The PDK used here is IHP SG13G2 with a modified .lib file: the timing, capacitance and power values were changed, while the .lef, .gds and wire RC files are unchanged. All results below are for the modified .lib, and differ from what the original PDK gives.

$ cat src/rtl/ff_share_arbiter.sv
// Round-robin arbiter that shares one D-type storage element between requesters A and B.
// Optional build macro FFARB_LOCK_EN adds pin p14 (LOCK), which holds off preemption.
module ff_share_arbiter #(
  parameter int unsigned MAX_HOLD = 8,
  parameter logic        Q_INIT   = 1'b0
) (
  input  logic p1,   // CLK
  input  logic p2,   // RST, synchronous, active-high
  input  logic p3,   // REQ_A
  input  logic p4,   // DATA_A
  input  logic p5,   // REQ_B
  input  logic p6,   // DATA_B
  input  logic p7,   // LOAD
  output logic p9,   // GNT_A
  output logic p10,  // GNT_B
  output logic p11,  // Q
  output logic p12,  // notQ
  output logic p13   // BUSY
`ifdef FFARB_LOCK_EN
  ,
  input  logic p14   // LOCK
`endif
);

  localparam int unsigned HW = (MAX_HOLD == 0) ? 1 : $clog2(MAX_HOLD + 1);
  localparam logic [HW-1:0] HOLD_LAST = (MAX_HOLD == 0) ? '0 : HW'(MAX_HOLD - 1);
  localparam logic [HW-1:0] HOLD_SAT  = '1;
  localparam bit PREEMPT_EN = (MAX_HOLD != 0);

  typedef enum logic [1:0] {
    IDLE    = 2'd0,
    GRANT_A = 2'd1,
    GRANT_B = 2'd2
  } state_t;

  typedef enum logic {
    SIDE_A = 1'b0,
    SIDE_B = 1'b1
  } side_t;

  logic clk, rst, req_a, data_a, req_b, data_b, load, lock;

  assign clk    = p1;
  assign rst    = p2;
  assign req_a  = p3;
  assign data_a = p4;
  assign req_b  = p5;
  assign data_b = p6;
  assign load   = p7;
`ifdef FFARB_LOCK_EN
  assign lock   = p14;
`else
  assign lock   = 1'b0;
`endif

  state_t          state, state_nxt, other_state;
  side_t           last, last_nxt, own_side;
  logic [HW-1:0]   hold_cnt, hold_nxt;
  logic            own_req, other_req;
  logic            gnt_a, gnt_b, busy, q;

  always_comb begin
    // NOTE: every signal written here gets a default first; a path that skipped one would infer a latch.
    state_nxt   = state;
    last_nxt    = last;
    hold_nxt    = hold_cnt;
    own_side    = SIDE_A;
    own_req     = 1'b0;
    other_req   = 1'b0;
    other_state = IDLE;

    unique case (state)
      IDLE: begin
        // On a tie the side that was not served last wins.
        if (req_a && (!req_b || last == SIDE_B)) begin
          state_nxt = GRANT_A;
          hold_nxt  = '0;
        end else if (req_b) begin
          state_nxt = GRANT_B;
          hold_nxt  = '0;
        end
      end

      GRANT_A, GRANT_B: begin
        own_side    = (state == GRANT_A) ? SIDE_A : SIDE_B;
        own_req     = (state == GRANT_A) ? req_a  : req_b;
        other_req   = (state == GRANT_A) ? req_b  : req_a;
        other_state = (state == GRANT_A) ? GRANT_B : GRANT_A;

        if (!own_req) begin
          // Release hands over directly when the other side is waiting.
          last_nxt  = own_side;
          hold_nxt  = '0;
          state_nxt = other_req ? other_state : IDLE;
        end else if (other_req && !lock) begin
          if (PREEMPT_EN && hold_cnt == HOLD_LAST) begin
            last_nxt  = own_side;
            hold_nxt  = '0;
            state_nxt = other_state;
          end else if (hold_cnt != HOLD_SAT) begin
            hold_nxt = hold_cnt + 1'b1;
          end
        end
      end

      default: state_nxt = IDLE;
    endcase
  end

  always_ff @(posedge clk) begin
    // NOTE: state registers use non-blocking assignments so every flop samples pre-edge values.
    if (rst) begin
      state    <= IDLE;
      last     <= SIDE_B;
      hold_cnt <= '0;
      gnt_a    <= 1'b0;
      gnt_b    <= 1'b0;
      busy     <= 1'b0;
      q        <= Q_INIT;
    end else begin
      state    <= state_nxt;
      last     <= last_nxt;
      hold_cnt <= hold_nxt;
      gnt_a    <= (state_nxt == GRANT_A);
      gnt_b    <= (state_nxt == GRANT_B);
      busy     <= (state_nxt != IDLE);
      // LOAD follows the grant in force before this edge, even on a handover edge.
      if (load) begin
        if (state == GRANT_A)      q <= data_a;
        else if (state == GRANT_B) q <= data_b;
      end
    end
  end

  assign p9  = gnt_a;
  assign p10 = gnt_b;
  assign p11 = q;
  assign p12 = ~q;
  assign p13 = busy;

  a_one_grant: assert property (@(posedge clk) disable iff (rst) !(gnt_a && gnt_b));
  a_busy_or:   assert property (@(posedge clk) disable iff (rst) busy == (gnt_a | gnt_b));
  a_gnt_state: assert property (@(posedge clk) disable iff (rst)
                                (gnt_a == (state == GRANT_A)) && (gnt_b == (state == GRANT_B)));

endmodule

$ cat config.mk
export PLATFORM = ihp-sg13g2
export DESIGN_NAME = ff_share_arbiter
export DESIGN_NICKNAME = d
export VERILOG_FILES = /design/src/rtl/ff_share_arbiter.sv
export SDC_FILE = /design/constraint.sdc
export NUM_CORES = 1
export LEC_CHECK = 0
export BUFFER_PORTS_ARGS = -buffer_cell sg13g2_buf_1
export CORE_AREA = 20 20 83 86
export DETAILED_ROUTE_END_ITERATION = 8
export DIE_AREA = 0 0 103 106
export LIB_FILES = /design/modified/sg13g2_stdcell_typ_1p20V_25C.lib
export PLACE_DENSITY = 0.56
export REMOVE_ABC_BUFFERS = 1
export SYNTH_ARGS = -nofsm -noshare
export SYNTH_HDL_FRONTEND = slang
export SYNTH_SLANG_ARGS = --single-unit
export TNS_END_PERCENT = 5
$ cat constraint.sdc
create_clock -name p1 -period 1 [get_ports p1]
set_input_delay 0.2 -clock p1 [delete_from_list [all_inputs] [get_ports p1]]
set_output_delay 0.2 -clock p1 [all_outputs]
set_load 0.02 [all_outputs]
$ cat ihp-sg13g2_excerpts/config.mk
# From ihp-sg13g2/config.mk (excerpt)
# The design's config.mk overrides what is set with ?=.
export DONT_USE_CELLS += \
sg13g2_lgcp_1 \
sg13g2_sighold \
sg13g2_slgcp_1 \
sg13g2_dfrbp_2
export IO_PLACER_V ?= Metal2
export IO_PLACER_H ?= Metal3
export CORE_MARGIN ?= 17.5
export PLACE_DENSITY ?= 0.65
export MIN_ROUTING_LAYER    ?= Metal2
export MAX_ROUTING_LAYER    ?= Metal5
$ cat ihp-sg13g2_excerpts/tech.lef
# From ihp-sg13g2/lef/sg13g2_tech.lef (excerpt)
LAYER Metal2
  TYPE ROUTING ;
  DIRECTION VERTICAL ;
  PITCH 0.48 ;
  WIDTH 0.20 ;
END Metal2
LAYER Metal3
  TYPE ROUTING ;
  DIRECTION HORIZONTAL ;
  PITCH 0.42 ;
  WIDTH 0.20 ;
END Metal3
LAYER Metal4
  TYPE ROUTING ;
  DIRECTION VERTICAL ;
  PITCH 0.48 ;
  WIDTH 0.20 ;
END Metal4
LAYER Metal5
  TYPE ROUTING ;
  DIRECTION HORIZONTAL ;
  PITCH 0.42 ;
  WIDTH 0.20 ;
END Metal5
# From ihp-sg13g2/lef/sg13g2_stdcell.lef (excerpt)
SITE CoreSite
  CLASS CORE ;
  SIZE 0.48 BY 3.78 ;
END CoreSite
$ cat ihp-sg13g2_excerpts/setRC.tcl
# From ihp-sg13g2/setRC.tcl (excerpt)
# Resistance in kohm and capacitance in pF, per um of wire. Final timing uses extracted values instead.
set_layer_rc -layer Metal2 -resistance 2.53519E-03 -capacitance 1.69121E-04
set_layer_rc -layer Metal3 -resistance 1.54329E-03 -capacitance 1.82832E-04
set_layer_rc -layer Metal4 -resistance 6.31424E-04 -capacitance 1.66454E-04
set_layer_rc -layer Metal5 -resistance 6.84051E-04 -capacitance 8.57431E-05
set_wire_rc -signal -resistance 2.07259E-03 -capacitance 1.73072E-04
set_wire_rc -clock -resistance 2.48603E-03 -capacitance 1.44812E-04
$ cat ihp-sg13g2_excerpts/modified/cells.lib
/* modified .lib (not the original values) */
/* Excerpt of the modified library that the flow read. It holds, for a selection of cell families,
   the type with the most total area after synthesis of run 1. Some cells of the worst setup path
   after synthesis of run 1 are included. Delay tables are given for some arcs of that path, cut to
   the rows and columns near its slews and loads. Where several tables fit an arc's edges, the
   slowest sets its delay; tables that set no delay on this path are left out. Further tables are
   examples, with their first few index points only. Other cells, attributes and tables are omitted.
   */
/* /design/modified/sg13g2_stdcell_typ_1p20V_25C.lib (modified) */
library (sg13g2_stdcell_typ_1p20V_25C) {
  delay_model : table_lookup;
  capacitive_load_unit (1,pf);
  leakage_power_unit : "1pW";
  time_unit : "1ns";
  voltage_unit : "1V";
  input_threshold_pct_fall : 50;
  input_threshold_pct_rise : 50;
  nom_voltage : 1.2;
  output_threshold_pct_fall : 50;
  output_threshold_pct_rise : 50;
  slew_lower_threshold_pct_fall : 20;
  slew_lower_threshold_pct_rise : 20;
  slew_upper_threshold_pct_fall : 80;
  slew_upper_threshold_pct_rise : 80;
  power_lut_template (POWER_7x7ds1) {
    variable_1 : input_transition_time;
    variable_2 : total_output_net_capacitance;
  }
  lu_table_template (TIMING_DELAY_7x7ds1) {
    variable_1 : input_net_transition;
    variable_2 : total_output_net_capacitance;
  }
  power_lut_template (passive_POWER_7x1ds1) {
    variable_1 : input_transition_time;
  }
  cell (sg13g2_a21oi_1) {
    area : 9.072;
    cell_leakage_power : 51.5147;
    pin (Y) {
      direction : "output";
      function : "!((A1*A2)+B1)";
      timing () {
        related_pin : "A2";
        timing_sense : negative_unate;
        timing_type : combinational;
        cell_rise (TIMING_DELAY_7x7ds1) {
          index_1 ("0.174, 0.3294, 0.6408");
          index_2 ("0.001, 0.0234");
          values ( \
            "0.101137, 0.249951", \
            "0.123584, 0.299523", \
            "0.151095, 0.37912" \
          );
        }
      }
      internal_power () {
        related_pin : "B1";
        rise_power (POWER_7x7ds1) {
          index_1 ("0.0186, 0.0966");
          index_2 ("0.001, 0.0234, 0.039");
          values ( \
            "0.00229297, 0.00275047, 0.00270826", \
            "0.00223219, 0.00249601, 0.00254512" \
          );
        }
      }
    }
    pin (A1) {
      direction : "input";
      capacitance : 0.00358656;
      rise_capacitance : 0.00355324;
      fall_capacitance : 0.00361988;
    }
    pin (A2) {
      direction : "input";
      capacitance : 0.00362889;
      rise_capacitance : 0.00368403;
      fall_capacitance : 0.00357376;
    }
    pin (B1) {
      direction : "input";
      capacitance : 0.00342517;
      rise_capacitance : 0.00350907;
      fall_capacitance : 0.00334127;
    }
  }
  cell (sg13g2_a22oi_1) {
    area : 10.8486;
    pin (Y) {
      direction : "output";
      function : "!((A1*A2)+(B1*B2))";
      timing () {
        related_pin : "A2";
        timing_sense : negative_unate;
        timing_type : combinational;
        when : "(A1 * B1)";
        cell_rise (TIMING_DELAY_7x7ds1) {
          index_1 ("0.0966, 0.174");
          index_2 ("0.001, 0.0234, 0.039");
          values ( \
            "0.0923516, 0.228211, 0.319136", \
            "0.111348, 0.256851, 0.348451" \
          );
        }
      }
    }
    pin (A1) {
      direction : "input";
      capacitance : 0.0036933;
      rise_capacitance : 0.00366588;
      fall_capacitance : 0.00372071;
    }
    pin (A2) {
      direction : "input";
      capacitance : 0.00368387;
      rise_capacitance : 0.003745;
      fall_capacitance : 0.00362275;
    }
    pin (B1) {
      direction : "input";
      capacitance : 0.00361507;
      rise_capacitance : 0.00377831;
      fall_capacitance : 0.00345183;
    }
    pin (B2) {
      direction : "input";
      capacitance : 0.00358831;
      rise_capacitance : 0.00366376;
      fall_capacitance : 0.00351288;
    }
  }
  cell (sg13g2_and2_1) {
    area : 9.072;
    cell_leakage_power : 68.805;
    pin (X) {
      direction : "output";
      function : "(A*B)";
      timing () {
        related_pin : "A";
        timing_sense : positive_unate;
        timing_type : combinational;
        cell_rise (TIMING_DELAY_7x7ds1) {
          index_1 ("0.0186, 0.0966, 0.174");
          index_2 ("0.001, 0.0234");
          values ( \
            "0.0921535, 0.187764", \
            "0.136897, 0.233861", \
            "0.166259, 0.264371" \
          );
        }
      }
    }
    pin (A) {
      direction : "input";
      capacitance : 0.00269511;
      rise_capacitance : 0.00269703;
      fall_capacitance : 0.00269318;
    }
    pin (B) {
      direction : "input";
      capacitance : 0.00268829;
      rise_capacitance : 0.00274487;
      fall_capacitance : 0.0026317;
    }
  }
  cell (sg13g2_buf_16) {
    area : 45.36;
    cell_leakage_power : 872.796;
    pin (X) {
      direction : "output";
      function : "A";
      timing () {
        related_pin : "A";
        timing_sense : positive_unate;
        timing_type : combinational;
        cell_rise (TIMING_DELAY_7x7ds1) {
          index_1 ("0.0186, 0.0966");
          index_2 ("0.001, 0.3744, 0.624");
          values ( \
            "0.0520517, 0.120846, 0.161823", \
            "0.0870573, 0.156962, 0.197852" \
          );
        }
      }
    }
    pin (A) {
      direction : "input";
      capacitance : 0.0194369;
      rise_capacitance : 0.0197628;
      fall_capacitance : 0.019111;
    }
  }
  cell (sg13g2_dfrbpq_1) {
    area : 48.9888;
    cell_leakage_power : 301.204;
    pin (Q) {
      direction : "output";
      function : "IQ";
      timing () {
        related_pin : "CLK";
        timing_sense : non_unate;
        timing_type : rising_edge;
        cell_rise (TIMING_DELAY_7x7ds1) {
          index_1 ("0.0186, 0.0966");
          index_2 ("0.0234, 0.039");
          values ( \
            "0.316825, 0.378767", \
            "0.371374, 0.433482" \
          );
        }
      }
    }
    pin (CLK) {
      direction : "input";
      capacitance : 0.00415452;
      rise_capacitance : 0.00445403;
      fall_capacitance : 0.0038051;
      internal_power () {
        rise_power (passive_POWER_7x1ds1) {
          index_1 ("0.0186, 0.0966, 0.174");
          values ( \
            "0.00850604, 0.00820859, 0.00822891" \
          );
        }
      }
    }
    pin (D) {
      direction : "input";
      capacitance : 0.00212943;
      rise_capacitance : 0.00211429;
      fall_capacitance : 0.00214458;
    }
    pin (RESET_B) {
      direction : "input";
      capacitance : 0.00762999;
      rise_capacitance : 0.00764488;
      fall_capacitance : 0.00761757;
    }
    ff (IQ,IQN) {
      clear : "RESET_B'";
      clocked_on : "CLK";
      next_state : "D";
    }
  }
  cell (sg13g2_inv_1) {
    area : 5.4432;
    cell_leakage_power : 34.6518;
    pin (Y) {
      direction : "output";
      function : "!(A)";
      timing () {
        related_pin : "A";
        timing_sense : negative_unate;
        timing_type : combinational;
        cell_rise (TIMING_DELAY_7x7ds1) {
          index_1 ("0.0186, 0.0966");
          index_2 ("0.001, 0.0234, 0.039");
          values ( \
            "0.0331092, 0.136684, 0.206301", \
            "0.0641318, 0.20508, 0.277471" \
          );
        }
      }
    }
    pin (A) {
      direction : "input";
      capacitance : 0.00324022;
      rise_capacitance : 0.0032987;
      fall_capacitance : 0.00318175;
    }
  }
  cell (sg13g2_mux2_1) {
    area : 18.144;
    cell_leakage_power : 96.0722;
    pin (X) {
      direction : "output";
      function : "(!S*A0)+(S*A1)";
      timing () {
        related_pin : "A0";
        timing_sense : positive_unate;
        timing_type : combinational;
        cell_rise (TIMING_DELAY_7x7ds1) {
          index_1 ("0.0186, 0.0966, 0.174");
          index_2 ("0.001, 0.0234, 0.039");
          values ( \
            "0.0762072, 0.144328, 0.187146", \
            "0.110464, 0.178905, 0.221816", \
            "0.133775, 0.203078, 0.246127" \
          );
        }
      }
      internal_power () {
        related_pin : "S";
        rise_power (POWER_7x7ds1) {
          index_1 ("0.0186, 0.0966");
          index_2 ("0.001, 0.0234, 0.039");
          values ( \
            "0.00580913, 0.00605272, 0.00607032", \
            "0.00575068, 0.00598191, 0.00601928" \
          );
        }
      }
    }
    pin (A0) {
      direction : "input";
      capacitance : 0.00275274;
      rise_capacitance : 0.00279478;
      fall_capacitance : 0.0027107;
    }
    pin (A1) {
      direction : "input";
      capacitance : 0.00285576;
      rise_capacitance : 0.00289763;
      fall_capacitance : 0.0028139;
    }
    pin (S) {
      direction : "input";
      capacitance : 0.00499981;
      rise_capacitance : 0.00504562;
      fall_capacitance : 0.00495399;
    }
  }
  cell (sg13g2_nand2_1) {
    area : 7.2576;
    cell_leakage_power : 31.6858;
    pin (Y) {
      direction : "output";
      function : "!(A*B)";
    }
    pin (A) {
      direction : "input";
      capacitance : 0.00383829;
      rise_capacitance : 0.00389376;
      fall_capacitance : 0.00378281;
    }
    pin (B) {
      direction : "input";
      capacitance : 0.0039609;
      rise_capacitance : 0.00411772;
      fall_capacitance : 0.00380407;
    }
  }
  cell (sg13g2_nand3b_1) {
    area : 12.7008;
    pin (Y) {
      direction : "output";
      function : "!(!A_N*B*C)";
      timing () {
        related_pin : "B";
        timing_sense : negative_unate;
        timing_type : combinational;
        cell_fall (TIMING_DELAY_7x7ds1) {
          index_1 ("0.174, 0.3294");
          index_2 ("0.001, 0.0234");
          values ( \
            "0.134282, 0.352145", \
            "0.166163, 0.425686" \
          );
        }
      }
    }
    pin (A_N) {
      direction : "input";
      capacitance : 0.002956;
      rise_capacitance : 0.00299585;
      fall_capacitance : 0.00291614;
    }
    pin (B) {
      direction : "input";
      capacitance : 0.00395421;
      rise_capacitance : 0.00409479;
      fall_capacitance : 0.00381362;
    }
    pin (C) {
      direction : "input";
      capacitance : 0.00397649;
      rise_capacitance : 0.00413783;
      fall_capacitance : 0.00381514;
    }
  }
  cell (sg13g2_nand4_1) {
    area : 10.8864;
    pin (Y) {
      direction : "output";
      function : "!(A*B*C*D)";
      timing () {
        related_pin : "C";
        timing_sense : negative_unate;
        timing_type : combinational;
        cell_fall (TIMING_DELAY_7x7ds1) {
          index_1 ("0.0186, 0.0966, 0.174");
          index_2 ("0.001, 0.0234, 0.039");
          values ( \
            "0.10849, 0.352246, 0.520081", \
            "0.143631, 0.39333, 0.561736", \
            "0.168185, 0.429043, 0.5984" \
          );
        }
      }
    }
    pin (A) {
      direction : "input";
      capacitance : 0.00381847;
      rise_capacitance : 0.00386029;
      fall_capacitance : 0.00377664;
    }
    pin (B) {
      direction : "input";
      capacitance : 0.00400375;
      rise_capacitance : 0.00413228;
      fall_capacitance : 0.00387521;
    }
    pin (C) {
      direction : "input";
      capacitance : 0.00402866;
      rise_capacitance : 0.0041741;
      fall_capacitance : 0.00388323;
    }
    pin (D) {
      direction : "input";
      capacitance : 0.00398912;
      rise_capacitance : 0.00415129;
      fall_capacitance : 0.00382697;
    }
  }
  cell (sg13g2_nor2b_1) {
    area : 9.072;
    cell_leakage_power : 57.3135;
    pin (Y) {
      direction : "output";
      function : "!(A+!B_N)";
      timing () {
        related_pin : "A";
        timing_sense : negative_unate;
        timing_type : combinational;
        cell_rise (TIMING_DELAY_7x7ds1) {
          index_1 ("0.0186, 0.0966, 0.174");
          index_2 ("0.001, 0.0234, 0.039");
          values ( \
            "0.0332027, 0.158003, 0.242761", \
            "0.0547589, 0.191158, 0.276024", \
            "0.0663793, 0.222594, 0.308798" \
          );
        }
      }
    }
    pin (A) {
      direction : "input";
      capacitance : 0.00301118;
      rise_capacitance : 0.0030873;
      fall_capacitance : 0.00293507;
    }
    pin (B_N) {
      direction : "input";
      capacitance : 0.00233391;
      rise_capacitance : 0.00236501;
      fall_capacitance : 0.00230281;
    }
  }
  cell (sg13g2_o21ai_1) {
    area : 9.072;
    cell_leakage_power : 56.988;
    pin (Y) {
      direction : "output";
      function : "!((A1+A2)*B1)";
      timing () {
        related_pin : "A1";
        timing_sense : negative_unate;
        timing_type : combinational;
        cell_rise (TIMING_DELAY_7x7ds1) {
          index_1 ("0.0186, 0.0966");
          index_2 ("0.001, 0.0234, 0.039");
          values ( \
            "0.0675099, 0.225863, 0.334294", \
            "0.0963018, 0.258592, 0.367309" \
          );
        }
      }
    }
    pin (A1) {
      direction : "input";
      capacitance : 0.00394471;
      rise_capacitance : 0.00405309;
      fall_capacitance : 0.00383634;
    }
    pin (A2) {
      direction : "input";
      capacitance : 0.0039085;
      rise_capacitance : 0.00412722;
      fall_capacitance : 0.00368978;
    }
    pin (B1) {
      direction : "input";
      capacitance : 0.00375527;
      rise_capacitance : 0.00386056;
      fall_capacitance : 0.00364998;
    }
  }
  cell (sg13g2_or2_1) {
    area : 9.072;
    cell_leakage_power : 56.2985;
    pin (X) {
      direction : "output";
      function : "(A+B)";
      timing () {
        related_pin : "A";
        timing_sense : positive_unate;
        timing_type : combinational;
        cell_rise (TIMING_DELAY_7x7ds1) {
          index_1 ("0.0186, 0.0966, 0.174");
          index_2 ("0.001, 0.0234, 0.039");
          values ( \
            "0.0918777, 0.199416, 0.270212", \
            "0.152455, 0.260846, 0.331728", \
            "0.19152, 0.301328, 0.372144" \
          );
        }
      }
    }
    pin (A) {
      direction : "input";
      capacitance : 0.00311063;
      rise_capacitance : 0.00309872;
      fall_capacitance : 0.00312252;
    }
    pin (B) {
      direction : "input";
      capacitance : 0.00289437;
      rise_capacitance : 0.00295969;
      fall_capacitance : 0.00282904;
    }
  }
  cell (sg13g2_tiehi) {
    area : 7.2576;
    cell_leakage_power : 25.5491;
    pin (L_HI) {
      direction : "output";
      function : "1";
    }
  }
}
# results with the modified .lib
== Cells and area after synthesis of run 1, for the excerpt's cell types ==
{| class="wikitable"
|+ Cells by type
! library cell !! number !! total area (µm²)
|-
| dfrbpq_1 || 9 || 440.9
|-
| a21oi_1 || 8 || 72.6
|-
| mux2_1 || 4 || 72.6
|-
| o21ai_1 || 7 || 63.5
|-
| nand2_1 || 8 || 58.1
|-
| buf_16 || 1 || 45.4
|-
| inv_1 || 7 || 38.1
|-
| nand3b_1 || 3 || 38.1
|-
| nor2b_1 || 3 || 27.2
|-
| a22oi_1 || 2 || 21.7
|-
| or2_1 || 2 || 18.1
|-
| nand4_1 || 1 || 10.9
|-
| and2_1 || 1 || 9.1
|-
| tiehi || 1 || 7.3
|-
| other types (9) || 20 || 203.2
|-
| total || 77 || 1126.7
|}

== Slew, load and delay along the worst setup path after synthesis of run 1 ==
Ideal clock, no wire load.

* Path type: register -> register
* Launch clock arrival: 0.0000 ns

{| class="wikitable"
|+ Arcs
! library cell !! arc !! edges !! input transition (ns) !! load (pF) !! arc delay (ns)
|-
| dfrbpq_1 || CLK->Q || rise->rise || 0.0000 || 0.0359 || 0.3533
|-
| nand3b_1 || B->Y || rise->fall || 0.2188 || 0.0133 || 0.2697
|-
| a21oi_1 || A2->Y || fall->rise || 0.2114 || 0.0080 || 0.1553
|-
| nand4_1 || C->Y || rise->fall || 0.1120 || 0.0036 || 0.1780
|-
| a22oi_1 || A2->Y || fall->rise || 0.1277 || 0.0021 || 0.1069
|}

* Arrival: 1.0633 ns
* Data required time: 0.8133 ns
* Slack: -0.2499 ns

# results with the modified .lib
==> results of run 1 <==
## cells by family (layout without fill, tap and decap cells)
| logic type | count (synthesis) | after routing |
|---|---|---|
| DFF | 9 | 9 |
| and+or+nand+nor | 30 | 30 |
| other | 1 | 9 |
| muxes | 4 | 4 |
| buffers and inverters | 10 | 52 |
| AOI/OAI and AO/OA | 23 | 23 |
## per-layer routing
metal | up-vias | track usage, %
Metal5 | - | 0
Metal4 | 0 | 0.138
Metal3 | 8 | 5.07
Metal2 | 277 | 8.14
Metal1 | 369 | -
## metrics by stage
stage	power, mW	TNS, ps	cell area (µm²)
4_1_cts	0.743	-711	1500
2_1_floorplan	0.457	-1980	1120
3_3_place_gp	0.511	-783	1420
3_5_place_dp	0.513	-822	1420
6_report	0.741	-691	1520
5_1_grt	0.773	-1360	1520
## power breakdown
group	switching (mW)	internal [mW]	total, mW
combinational	0.0760	0.0586	0.135
clock	0.108	0.112	0.221
sequential	0.00610	0.380	0.386
total	0.190	0.551	0.741
## registers in the layout, indices dropped and copies added, names as in the netlist
| signal | count |
|---|---|
| last | 1 |
| p13 | 1 |
| state | 2 |
| hold_cnt | 4 |
| p11 | 1 |
## worst reg2reg max path: stages, from the launching register on
cell	delay [ps]
dfrbpq_2	320
nand3b_1	160
buf_2	100
a21o_1	130
or2_1	180
a22oi_1	90
## timing repair
| action | 4_1_cts | 5_1_grt |
|---|---|---|
| setup buffers | 1 | 0 |
| gates resized for setup | 13 | 6 |
| hold buffers | 0 | 0 |
| pin swaps | 7 | 3 |
| setup endpoints to repair | 10 | 10 |
## final cells by class
class	count	area [µm²]	area share [%]
repair buffers	41	314	20.7
flip-flops and latches	9	446	29.4
multi-input cells	57	608	40.0
tie cells	9	65.3	4.30
clock buffers	4	41.7	2.75
inverters	7	43.5	2.87
## how the worst max path moves through the flow
stage | startpoint | slack, ps | endpoint | cells past startpoint
6_report | state[0] | -170 | hold_cnt[1] | 5
5_1_grt | state[0] | -260 | hold_cnt[2] | 5
4_1_cts | state[0] | -170 | hold_cnt[1] | 5
3_5_place_dp | state[0] | -170 | hold_cnt[2] | 4
3_3_place_gp | state[0] | -160 | hold_cnt[0] | 6
2_1_floorplan | state[1] | -440 | hold_cnt[2] | 4
## cells in the final DEF, fill, tap and decap left out, drive strengths merged, types with 4 or more instances in the layout
| cell type | Yosys | routed |
|---|---|---|
| a21o | 4 | 4 |
| inv | 7 | 7 |
| dfrbpq | 9 | 9 |
| a21oi | 8 | 8 |
| buf | 3 | 45 |
| nand2 | 8 | 8 |
| o21ai | 7 | 7 |
| tiehi | 1 | 9 |
| mux2 | 4 | 4 |
==> run_results.csv, run 1 <==
group,metric,value,unit
status,outcome,"finished with violations",
status,violations,"negative setup slack",
floorplanning,die_height,106,µm
sta,post-route-period-util,117,%
sta,fmax,858,MHz
yosys,synth_comb_area_leader,"simple AND/OR/NAND/NOR gates",
global_routing,grt_overflow_total,0,
sta,count_of_final_hold_check_violations,0,
routing,drt_first_iter_violations,30,
routing,topRoutingLayerUsed,"Metal4",
global_routing,grt_usage,3.22,%
sta,hold_ws,255,ps
critical_path,max_stage_delay,320,ps
critical_path,ordered_cell_list_for_the_critical_path,"nand3b_1, buf_2, a21o_1, or2_1, a22oi_1",
routing,vias_per_cell,5.15,
finish,finished_core_util,40.2,%
routing,routedWlPerCell,18.1,µm
critical_path,timing.reg2reg.worst_path_depth,5,
critical_path,timing.critical_path.fanout_max,5,
clock_network,clock_tree.buffer_depth,2,
routing,detailroute.wirelength.metal3,1070,µm
sta,drv_fanout,0,
sta,timing_worst_slew_pin_value,177,ps
worst_hold_path,worstHoldStart,"p7",
placed_design,place_worst_setup_slack,-172,ps
critical_path,startpoint_type,"register",
routing,wire_length_on_metal4,57,µm
clock_network,ctsRootBufferMaster,"buf_2",
finish,instances_no_fill,127,
routing,vias,654,
clock_network,path_clk_slew,80,ps
yosys,post_synth_most_frequent_cells,"dfrbpq_1, a21oi_1, nand2_1",
yosys,synthesized_area_fraction_occupied_by_ao_oa_aoi_and_oai_cells,21.1,%
sta,timing.final.max_slew_violations,0,
clock_network,cts_buffers,3,
yosys,yosys_most_used_dff,"dfrbpq_1",
yosys,top_cell_type_s_share_of_synthesized_area,39.1,%
finish,area_growth,34.8,%
routing,drt-metal2-wl,1180,µm
routing,ant_nets,0,
critical_path,rrSetupSlack,-170,ps
routing,totalWireLength,2300,µm
critical_path,critPathCaptureType,"register",
worst_hold_path,whs_endpoint,"p11",
critical_path,path_buf_inv,1,
floorplanning,design.die.area,10900,µm²
yosys,synth.area.mux_share,6.44,%
finish,antenna_cells,0,
floorplanning,placement_rows,16,
clock_network,tritoncts,"done",
floorplanning,core_outline_area,3770,µm²
clock_network,tritoncts_num_sinks,9,
floorplanning,chipWidth,103,µm
placed_design,dpl.cell_count,122,
clock_network,worst_skew_pair.late_latency,160,ps
critical_path,worst_ep_required_time,970,ps
yosys,most_instantiated_library_cell_after_synthesis,"dfrbpq_1",
yosys,synth_warn,1,
yosys,sequential_fraction_of_the_synthesis_area,39.1,%
sta,report.final.setup_viol,7,
flow_run,drv.max_cap_violation_count,0,
power,power_per_cell_area,488,nW/µm²
yosys,yosys.cell_types.count,23,
critical_path,critical_path.slowest_cell,"dfrbpq_2",
routing,drt-pass1-iter-count,3,
floorplanning,nWellTaps,0,
critical_path,worst_ep_arrival_time,1140,ps
global_routing,grt_antenna_before_repair,0,
global_routing,grt_pass1_wl,3870,µm
yosys,syn_inst,77,
floorplanning,design.portCount,12,
floorplanning,initial_utilization,29.9,%
yosys,post_synth_main_area_contributors,"dfrbpq_1, a21oi_1, mux2_1",
sta,setup_slack_after_layout,-166,ps
sta,max_slew_margin,92.9,%
power,vdd_ir_drop_max,4.33,mV
finish,final_layout_size_suffix_gt1_share,18.9,%
critical_path,family_with_the_most_delay_on_the_worst_path,"simple AND/OR/NAND/NOR gates",
yosys,ys_ff_latch,9,
placed_design,dpl.hpwl,1880,µm
yosys,netlist_area,1130,µm²
yosys,syn-mean-instance-area,14.6,µm²
yosys,synthesized_area_fraction_occupied_by_xor_and_xnor_cells,0,%
clock_network,cts_h_tree_depth,1,
finish,finish.net_count,135,
global_routing,first_global_vias,703,
critical_path,startpoint_of_the_worst_register_to_register_path,"state[0]",
worst_hold_path,worst_hold_path.num_cells,3,
critical_path,timing.rr.end,"hold_cnt[1]",
sta,worst_clock_skew,9.68,ps
worst_hold_path,worstHoldPathType,"in2reg",
critical_path,worstSetupPathType,"reg2reg",
placed_design,port-buffer-count,11,
yosys,area_fraction_in_and_or_nand_and_nor_cells_after_synthesis,24.0,%
finish,fillCellCount,254,
routing,remaining_drc_errors,0,
global_routing,grt_max_degree,8,
placed_design,place.gp.congestion,0.518,
power,power_leakage,65.0,nW
yosys,synth_top_cell_by_area,"dfrbpq_1",
sta,grt_setup_unrepaired,"true",
sta,fin_crit,1170,ps
(Power assumes the default switching activity.)
==> run 2, diff against run 1 <==
--- a/config.mk
+++ b/config.mk
@@ -5,12 +5,13 @@
 export SDC_FILE = /design/constraint.sdc
 export NUM_CORES = 1
 export LEC_CHECK = 0
-export BUFFER_PORTS_ARGS = -buffer_cell sg13g2_buf_1
 export CORE_AREA = 20 20 83 86
+export CTS_BUF_LIST = sg13g2_buf_8 sg13g2_buf_16
 export DETAILED_ROUTE_END_ITERATION = 8
 export DIE_AREA = 0 0 103 106
+export DONT_BUFFER_PORTS = 1
 export LIB_FILES = /design/modified/sg13g2_stdcell_typ_1p20V_25C.lib
-export PLACE_DENSITY = 0.56
+export PLACE_DENSITY = 0.51
 export REMOVE_ABC_BUFFERS = 1
 export SYNTH_ARGS = -nofsm -noshare
 export SYNTH_HDL_FRONTEND = slang
==> constraint.sdc (replaced) <==
create_clock -name p1 -period 1.2 [get_ports p1]
set_input_delay 0.24 -clock p1 [delete_from_list [all_inputs] [get_ports p1]]
set_output_delay 0.24 -clock p1 [all_outputs]
set_load 0.02 [all_outputs]
# results with the modified .lib
==> run 2 against run 1 <==
  * The flow now finishes without violations
  * Global-route usage fell by 0.15 points
  * Sequential power decreased by 15%
  * Sequential share of layout area rose by 2.6 points
  * Wire length decreased by 5.4%
  * Register-to-register slack improved by 210 ps
  * Via count decreased by 11%
  * Clock-buffer cell count down 1
==> run_results.csv, run 2 (same netlist as run 1, synthesis figures left out) <==
group,metric,value,unit
clock_network,cts_h_tree_depth,1,
placed_design,dpl.hpwl,1720,µm
floorplanning,initial_utilization,29.9,%
power,power.share.clock,44.1,%
routing,vias_per_cell,5.52,
routing,remaining_drc_errors,0,
critical_path,worst_ep_arrival_time,1080,ps
routing,routedWlPerCell,20.5,µm
global_routing,grt_overflow_total,0,
global_routing,grt_antenna_before_repair,0,
clock_network,tritoncts,"done",
critical_path,critical_path.slowest_cell,"dfrbpq_2",
critical_path,timing.rr.end,"hold_cnt[1]",
power,seq_power_share,44.9,%
sta,hold_ws,196,ps
clock_network,worst_skew_pair.late_latency,120,ps
finish,mostFrequentLayoutCells,"buf_1, tiehi, inv_1, nand2_1",
critical_path,startpoint,"state[1]",
sta,timing.final.max_slew_violations,0,
floorplanning,design.portCount,12,
finish,finished_core_util,36.9,%
critical_path,timing.critical_path.fanout_max,5,
routing,drt_first_iter_violations,22,
critical_path,rrSetupSlack,50,ps
routing,drt-pass1-iter-count,4,
floorplanning,design.die.area,10900,µm²
critical_path,max_stage_delay,300,ps
critical_path,timing.reg2reg.worst_path_depth,5,
finish,final_layout_size_suffix_gt1_share,14.2,%
routing,totalWireLength,2180,µm
floorplanning,core_outline_area,3770,µm²
power,netSwitchingPower,0.159,mW
power,comb_power_share,11.1,%
placed_design,place.gp.congestion,0.524,
finish,largestRegisters,"hold_cnt: 4 flops, state: 2 flops",
routing,vias,585,
power,swShare,21.7,%
sta,fmax,869,MHz
placed_design,port-buffer-count,0,
floorplanning,placement_rows,16,
critical_path,ordered_cell_list_for_the_critical_path,"nand3b_1, buf_2, a21o_1, or2_1, a22oi_1",
floorplanning,nWellTaps,0,
finish,instances_no_fill,106,
critical_path,startpoint_type,"register",
sta,worst_clock_skew,3.35,ps
finish,largest_register_ff_count,4,
status,outcome,"completed",
power,post-layout-total-power,0.733,mW
finish,mostFrequentLayoutCell,"buf_1",
clock_network,clock_tree.buffer_depth,2,
sta,timing_worst_slew_pin_value,197,ps
sta,report.final.setup_viol,0,
critical_path,startpoint_of_the_worst_register_to_register_path,"state[1]",
sta,post-route-period-util,95.9,%
finish,regMostFlops,"hold_cnt",
global_routing,grt_usage,3.06,%
clock_network,cts_buffers,3,
flow_run,drv.max_cap_violation_count,0,
critical_path,worstSetupPathType,"reg2reg",
clock_network,path_clk_slew,30,ps
clock_network,ctsRootBufferMaster,"buf_8",
sta,count_of_final_hold_check_violations,0,
clock_network,cts_hold_repair.buffers,0,
power,power_per_cell_area,526,nW/µm²
floorplanning,chipWidth,103,µm
sta,max_slew_margin,92.1,%
sta,fin_crit,1150,ps
power,vdd_ir_drop_max,4.11,mV
critical_path,worst_ep_required_time,1130,ps
finish,finish.net_count,114,
power,internal_power,0.574,mW
clock_network,tritoncts_num_sinks,9,
placed_design,dpl.cell_count,99,
sta,drv_fanout,0,
floorplanning,die_height,106,µm
critical_path,timing.critical_path.to,"hold_cnt[1]",
global_routing,first_global_vias,620,
finish,fillCellCount,249,
power,power_leakage,68.7,nW
worst_hold_path,worstHoldPathType,"in2reg",
routing,ant_nets,0,
global_routing,grt_max_degree,11,
global_routing,grt_pass1_wl,3620,µm
finish,antenna_cells,0,
finish,area_growth,23.5,%
critical_path,critPathCaptureType,"register",
run 2: metrics by stage:
stage / setup TNS, ps / instance area (µm²) / setup WS (ps)
final: 0 / 1390 / 48.8
after floorplan: -716 / 1120 / -237
after global routing: -14.5 / 1390 / -14.5
after detailed placement: 0 / 1260 / 22.8
after CTS: 0 / 1330 / 11.3
after global placement: 0 / 1260 / 45.5
run 2: how the worst min path moves through the flow:
stage	startpoint	to	cells after the start
2_1_floorplan	p2	hold_cnt[0]	1
3_3_place_gp	p2	hold_cnt[0]	1
3_5_place_dp	p2	hold_cnt[0]	1
4_1_cts	p2	hold_cnt[0]	1
5_1_grt	p2	hold_cnt[0]	1
6_report	p2	hold_cnt[0]	1
run 2: layout make-up:
cell class / instances / area [µm²] / share of cell area [%]
clock buffers: 3 / 70.8 / 5.08
clock inverters: 1 / 5.44 / 0.391
inverters: 7 / 38.1 / 2.74
multi-input cells: 57 / 606 / 43.5
flip-flops and latches: 9 / 445 / 31.9
tie cells: 9 / 65.3 / 4.69
repair buffers: 20 / 161 / 11.6
run 2: worst max-delay path, delay by kind of cell (launching register included):
kind,cells,cell delay [ps]
AND/OR/NAND/NOR,2,330
flip-flops,1,300
AO/OA/AOI/OAI,2,230
buffers and inverters,1,110
run 2: layer usage:
layer | vias to the layer above | wire length (µm) | track usage, %
Metal5 | - | 0 | 0
Metal4 | 0 | 5 | 0
Metal3 | 2 | 1040 | 5.40
Metal2 | 259 | 1140 | 7.08
Metal1 | 324 | - | -
run 2: repair_timing:
item,4_1_cts,5_1_grt
setup buffers,0,3
endpoints found under the setup margin,0,5
gates resized for setup,0,8
run 2: power by group through the flow:
stage / Sequential (mW) / Combinational, mW / Clock (mW)
final: 0.329 / 0.0810 / 0.323
after global routing: 0.330 / 0.0899 / 0.340
after CTS: 0.328 / 0.0728 / 0.327
after detailed placement: 0.330 / 0.0724 / 0
after global placement: 0.330 / 0.0715 / 0
after floorplan: 0.336 / 0.0449 / 0
==> run 3, diff against run 2 <==
--- a/config.mk
+++ b/config.mk
@@ -5,13 +5,15 @@
 export SDC_FILE = /design/constraint.sdc
 export NUM_CORES = 1
 export LEC_CHECK = 0
+export CELL_PAD_IN_SITES_DETAIL_PLACEMENT = 0
+export CELL_PAD_IN_SITES_GLOBAL_PLACEMENT = 1
 export CORE_AREA = 20 20 83 86
 export CTS_BUF_LIST = sg13g2_buf_8 sg13g2_buf_16
 export DETAILED_ROUTE_END_ITERATION = 8
 export DIE_AREA = 0 0 103 106
 export DONT_BUFFER_PORTS = 1
 export LIB_FILES = /design/modified/sg13g2_stdcell_typ_1p20V_25C.lib
-export PLACE_DENSITY = 0.51
+export PLACE_DENSITY = 0.6
 export REMOVE_ABC_BUFFERS = 1
 export SYNTH_ARGS = -nofsm -noshare
 export SYNTH_HDL_FRONTEND = slang
# results with the modified .lib
==> run 3 against run 2 <==
  * Combinational power is essentially flat
  * Sequential share of layout area is 0.33 points lower
  * Cell count rose by 2.8%
  * Non-clock buffer count rose by 3
  * Worst hold slack improved by 5.5 ps
  * Clock power is essentially flat
  * Critical endpoint unchanged
  * Maximum frequency decreased by 2.1%
  * Register-to-register slack got worse by 20 ps
  * Clock-buffer cell count did not move
  * Total power shrank 0.36%
==> run_results.csv, run 3 (same netlist as run 1, synthesis figures left out) <==
group,metric,value,unit
status,outcome,"completed",
floorplanning,chipWidth,103,µm
critical_path,timing.rr.end,"hold_cnt[1]",
clock_network,cts_hold_repair.buffers,0,
clock_network,path_clk_slew,30,ps
finish,area_growth,24.8,%
sta,timing.final.max_slew_violations,0,
sta,fin_crit,1180,ps
placed_design,dpl.hpwl,1720,µm
clock_network,ctsRootBufferMaster,"buf_8",
power,vdd_ir_drop_max,5.00,mV
critical_path,critPathCaptureType,"register",
critical_path,critical_path.slowest_cell,"dfrbpq_2",
critical_path,worst_ep_arrival_time,1100,ps
routing,vias_per_cell,5.63,
finish,final_layout_size_suffix_gt1_share,11.9,%
routing,remaining_drc_errors,0,
global_routing,grt_max_degree,11,
sta,fmax,851,MHz
routing,drt-pass1-iter-count,4,
worst_hold_path,whs_endpoint,"hold_cnt[0]",
sta,grt_setup_unrepaired,"true",
power,power_per_cell_area,519,nW/µm²
clock_network,cts_h_tree_depth,1,
global_routing,metal3_usage,5.13,%
clock_network,worst_skew_pair.late_latency,120,ps
critical_path,worstSetupPathType,"reg2reg",
routing,drt_first_iter_violations,15,
sta,drv_fanout,0,
global_routing,metal4_usage_in_global_routing,0,%
clock_network,tritoncts,"done",
finish,finished_core_util,37.3,%
critical_path,timing.reg2reg.worst_path_depth,5,
floorplanning,design.portCount,12,
worst_hold_path,worstHoldPathType,"in2reg",
finish,instances_no_fill,109,
global_routing,grt_antenna_before_repair,0,
finish,antenna_cells,0,
placed_design,dpl.cell_count,102,
sta,report.final.setup_viol,0,
placed_design,place.gp.congestion,0.520,
global_routing,metal2_track_utilization_from_global_routing,8.05,%
finish,finish.net_count,117,
sta,timing_worst_slew_pin_value,208,ps
critical_path,startpoint,"state[1]",
global_routing,globalRoute.busiestLayer,"Metal2",
critical_path,rrSetupSlack,20,ps
worst_hold_path,worstHoldStart,"p2",
routing,routedWlPerCell,20.5,µm
routing,vias,614,
finish,largest_register_ff_count,4,
floorplanning,placement_rows,16,
sta,count_of_final_hold_check_violations,0,
clock_network,clock_tree.buffer_depth,2,
critical_path,max_stage_delay,270,ps
worst_hold_path,worst_hold_path.num_cells,1,
critical_path,timing.critical_path.fanout_max,4,
global_routing,grt_overflow_total,0,
critical_path,family_with_the_most_delay_on_the_worst_path,"simple AND/OR/NAND/NOR gates",
clock_network,tritoncts_num_sinks,9,
floorplanning,die_height,106,µm
floorplanning,design.die.area,10900,µm²
finish,mostFrequentLayoutCells,"buf_1, tiehi, inv_1, a21oi_1",
routing,totalWireLength,2230,µm
critical_path,startpoint_type,"register",
sta,worst_clock_skew,0.445,ps
global_routing,grt_pass1_wl,3690,µm
placed_design,port-buffer-count,0,
sta,max_slew_margin,91.7,%
finish,mostFrequentLayoutCell,"buf_1",
routing,ant_nets,0,
clock_network,cts_buffers,3,
floorplanning,core_outline_area,3770,µm²
sta,post-route-period-util,98.0,%
floorplanning,initial_utilization,29.9,%
power,power_leakage,68.8,nW
critical_path,path_buf_inv,1,
finish,regMostFlops,"hold_cnt",
finish,largestRegisters,"hold_cnt: 4 flops, state: 2 flops",
global_routing,grt_usage,3.19,%
critical_path,worst_ep_required_time,1120,ps
global_routing,first_global_vias,621,
floorplanning,nWellTaps,0,
flow_run,drv.max_cap_violation_count,0,
critical_path,ordered_cell_list_for_the_critical_path,"nand3b_1, buf_1, a21o_1, or2_1, a22oi_1",
critical_path,startpoint_of_the_worst_register_to_register_path,"state[1]",
-- run 3: cell types whose count changed in the layout (fill, tap and decap cells not counted), sizes merged --
cell  change
buf       +3
-- run 3: power by group --
part,internal [mW],switching (mW)
Combinational,0.0354,0.0458
Sequential,0.320,0.00864
Clock,0.218,0.102
Total,0.574,0.156
-- run 3: worst reg2reg max path: stages, from the launching register on --
cell and delay [ps]:
dfrbpq_2 270, nand3b_1 210, buf_1 100, a21o_1 120
or2_1 180, a22oi_1 100
-- run 3: how the worst max path moves through the flow --
stage                     depth (start not counted)     endpoint  slack [ps]
final                                             5  hold_cnt[1]          20
after global routing                              5  hold_cnt[1]         -40
after CTS                                         6          p11         -20
after detailed placement                          6  hold_cnt[0]          -5
after global placement                            5  hold_cnt[1]          -5
after floorplan                                   4  hold_cnt[2]        -240
-- run 3: stage by stage --
stage          hold slack [ps]  worst slack [ps]  total power [mW]  area [µm²]  TNS, ps
5_1_grt                    210             -40.7             0.765        1410    -95.1
2_1_floorplan              314              -237             0.381        1120     -716
3_5_place_dp               342             -5.06             0.402        1270    -10.7
4_1_cts                    211             -19.7             0.728        1350    -51.2
3_3_place_gp               338             -5.08             0.402        1270    -5.08
6_report                   201              24.3             0.730        1410        0
-- run 3: final cells by class --
| type | instances | area (µm²) |
|---|---|---|
| tie | 9 | 65.3 |
| timing repair buffer | 23 | 180 |
| clock inverter | 1 | 5.44 |
| inverter | 7 | 38.1 |
| clock buffer | 3 | 70.8 |
| sequential | 9 | 445 |
| fill | 248 | 2370 |
| multi-input combinational | 57 | 602 |
-- run 3: routing by layer --
| metal | vias to the layer above | wire (µm) |
|---|---|---|
| Metal3 | 12 | 1010 |
| Metal4 | 0 | 42 |
| Metal5 | - | 0 |
| Metal1 | 329 | - |
| Metal2 | 273 | 1180 |
-- run 3: repair_timing --
| item | in CTS | in global routing |
|---|---|---|
| setup buffers | 0 | 3 |
| resized for setup | 0 | 9 |
| setup endpoints to repair | 3 | 5 |
| pin swaps | 1 | 6 |
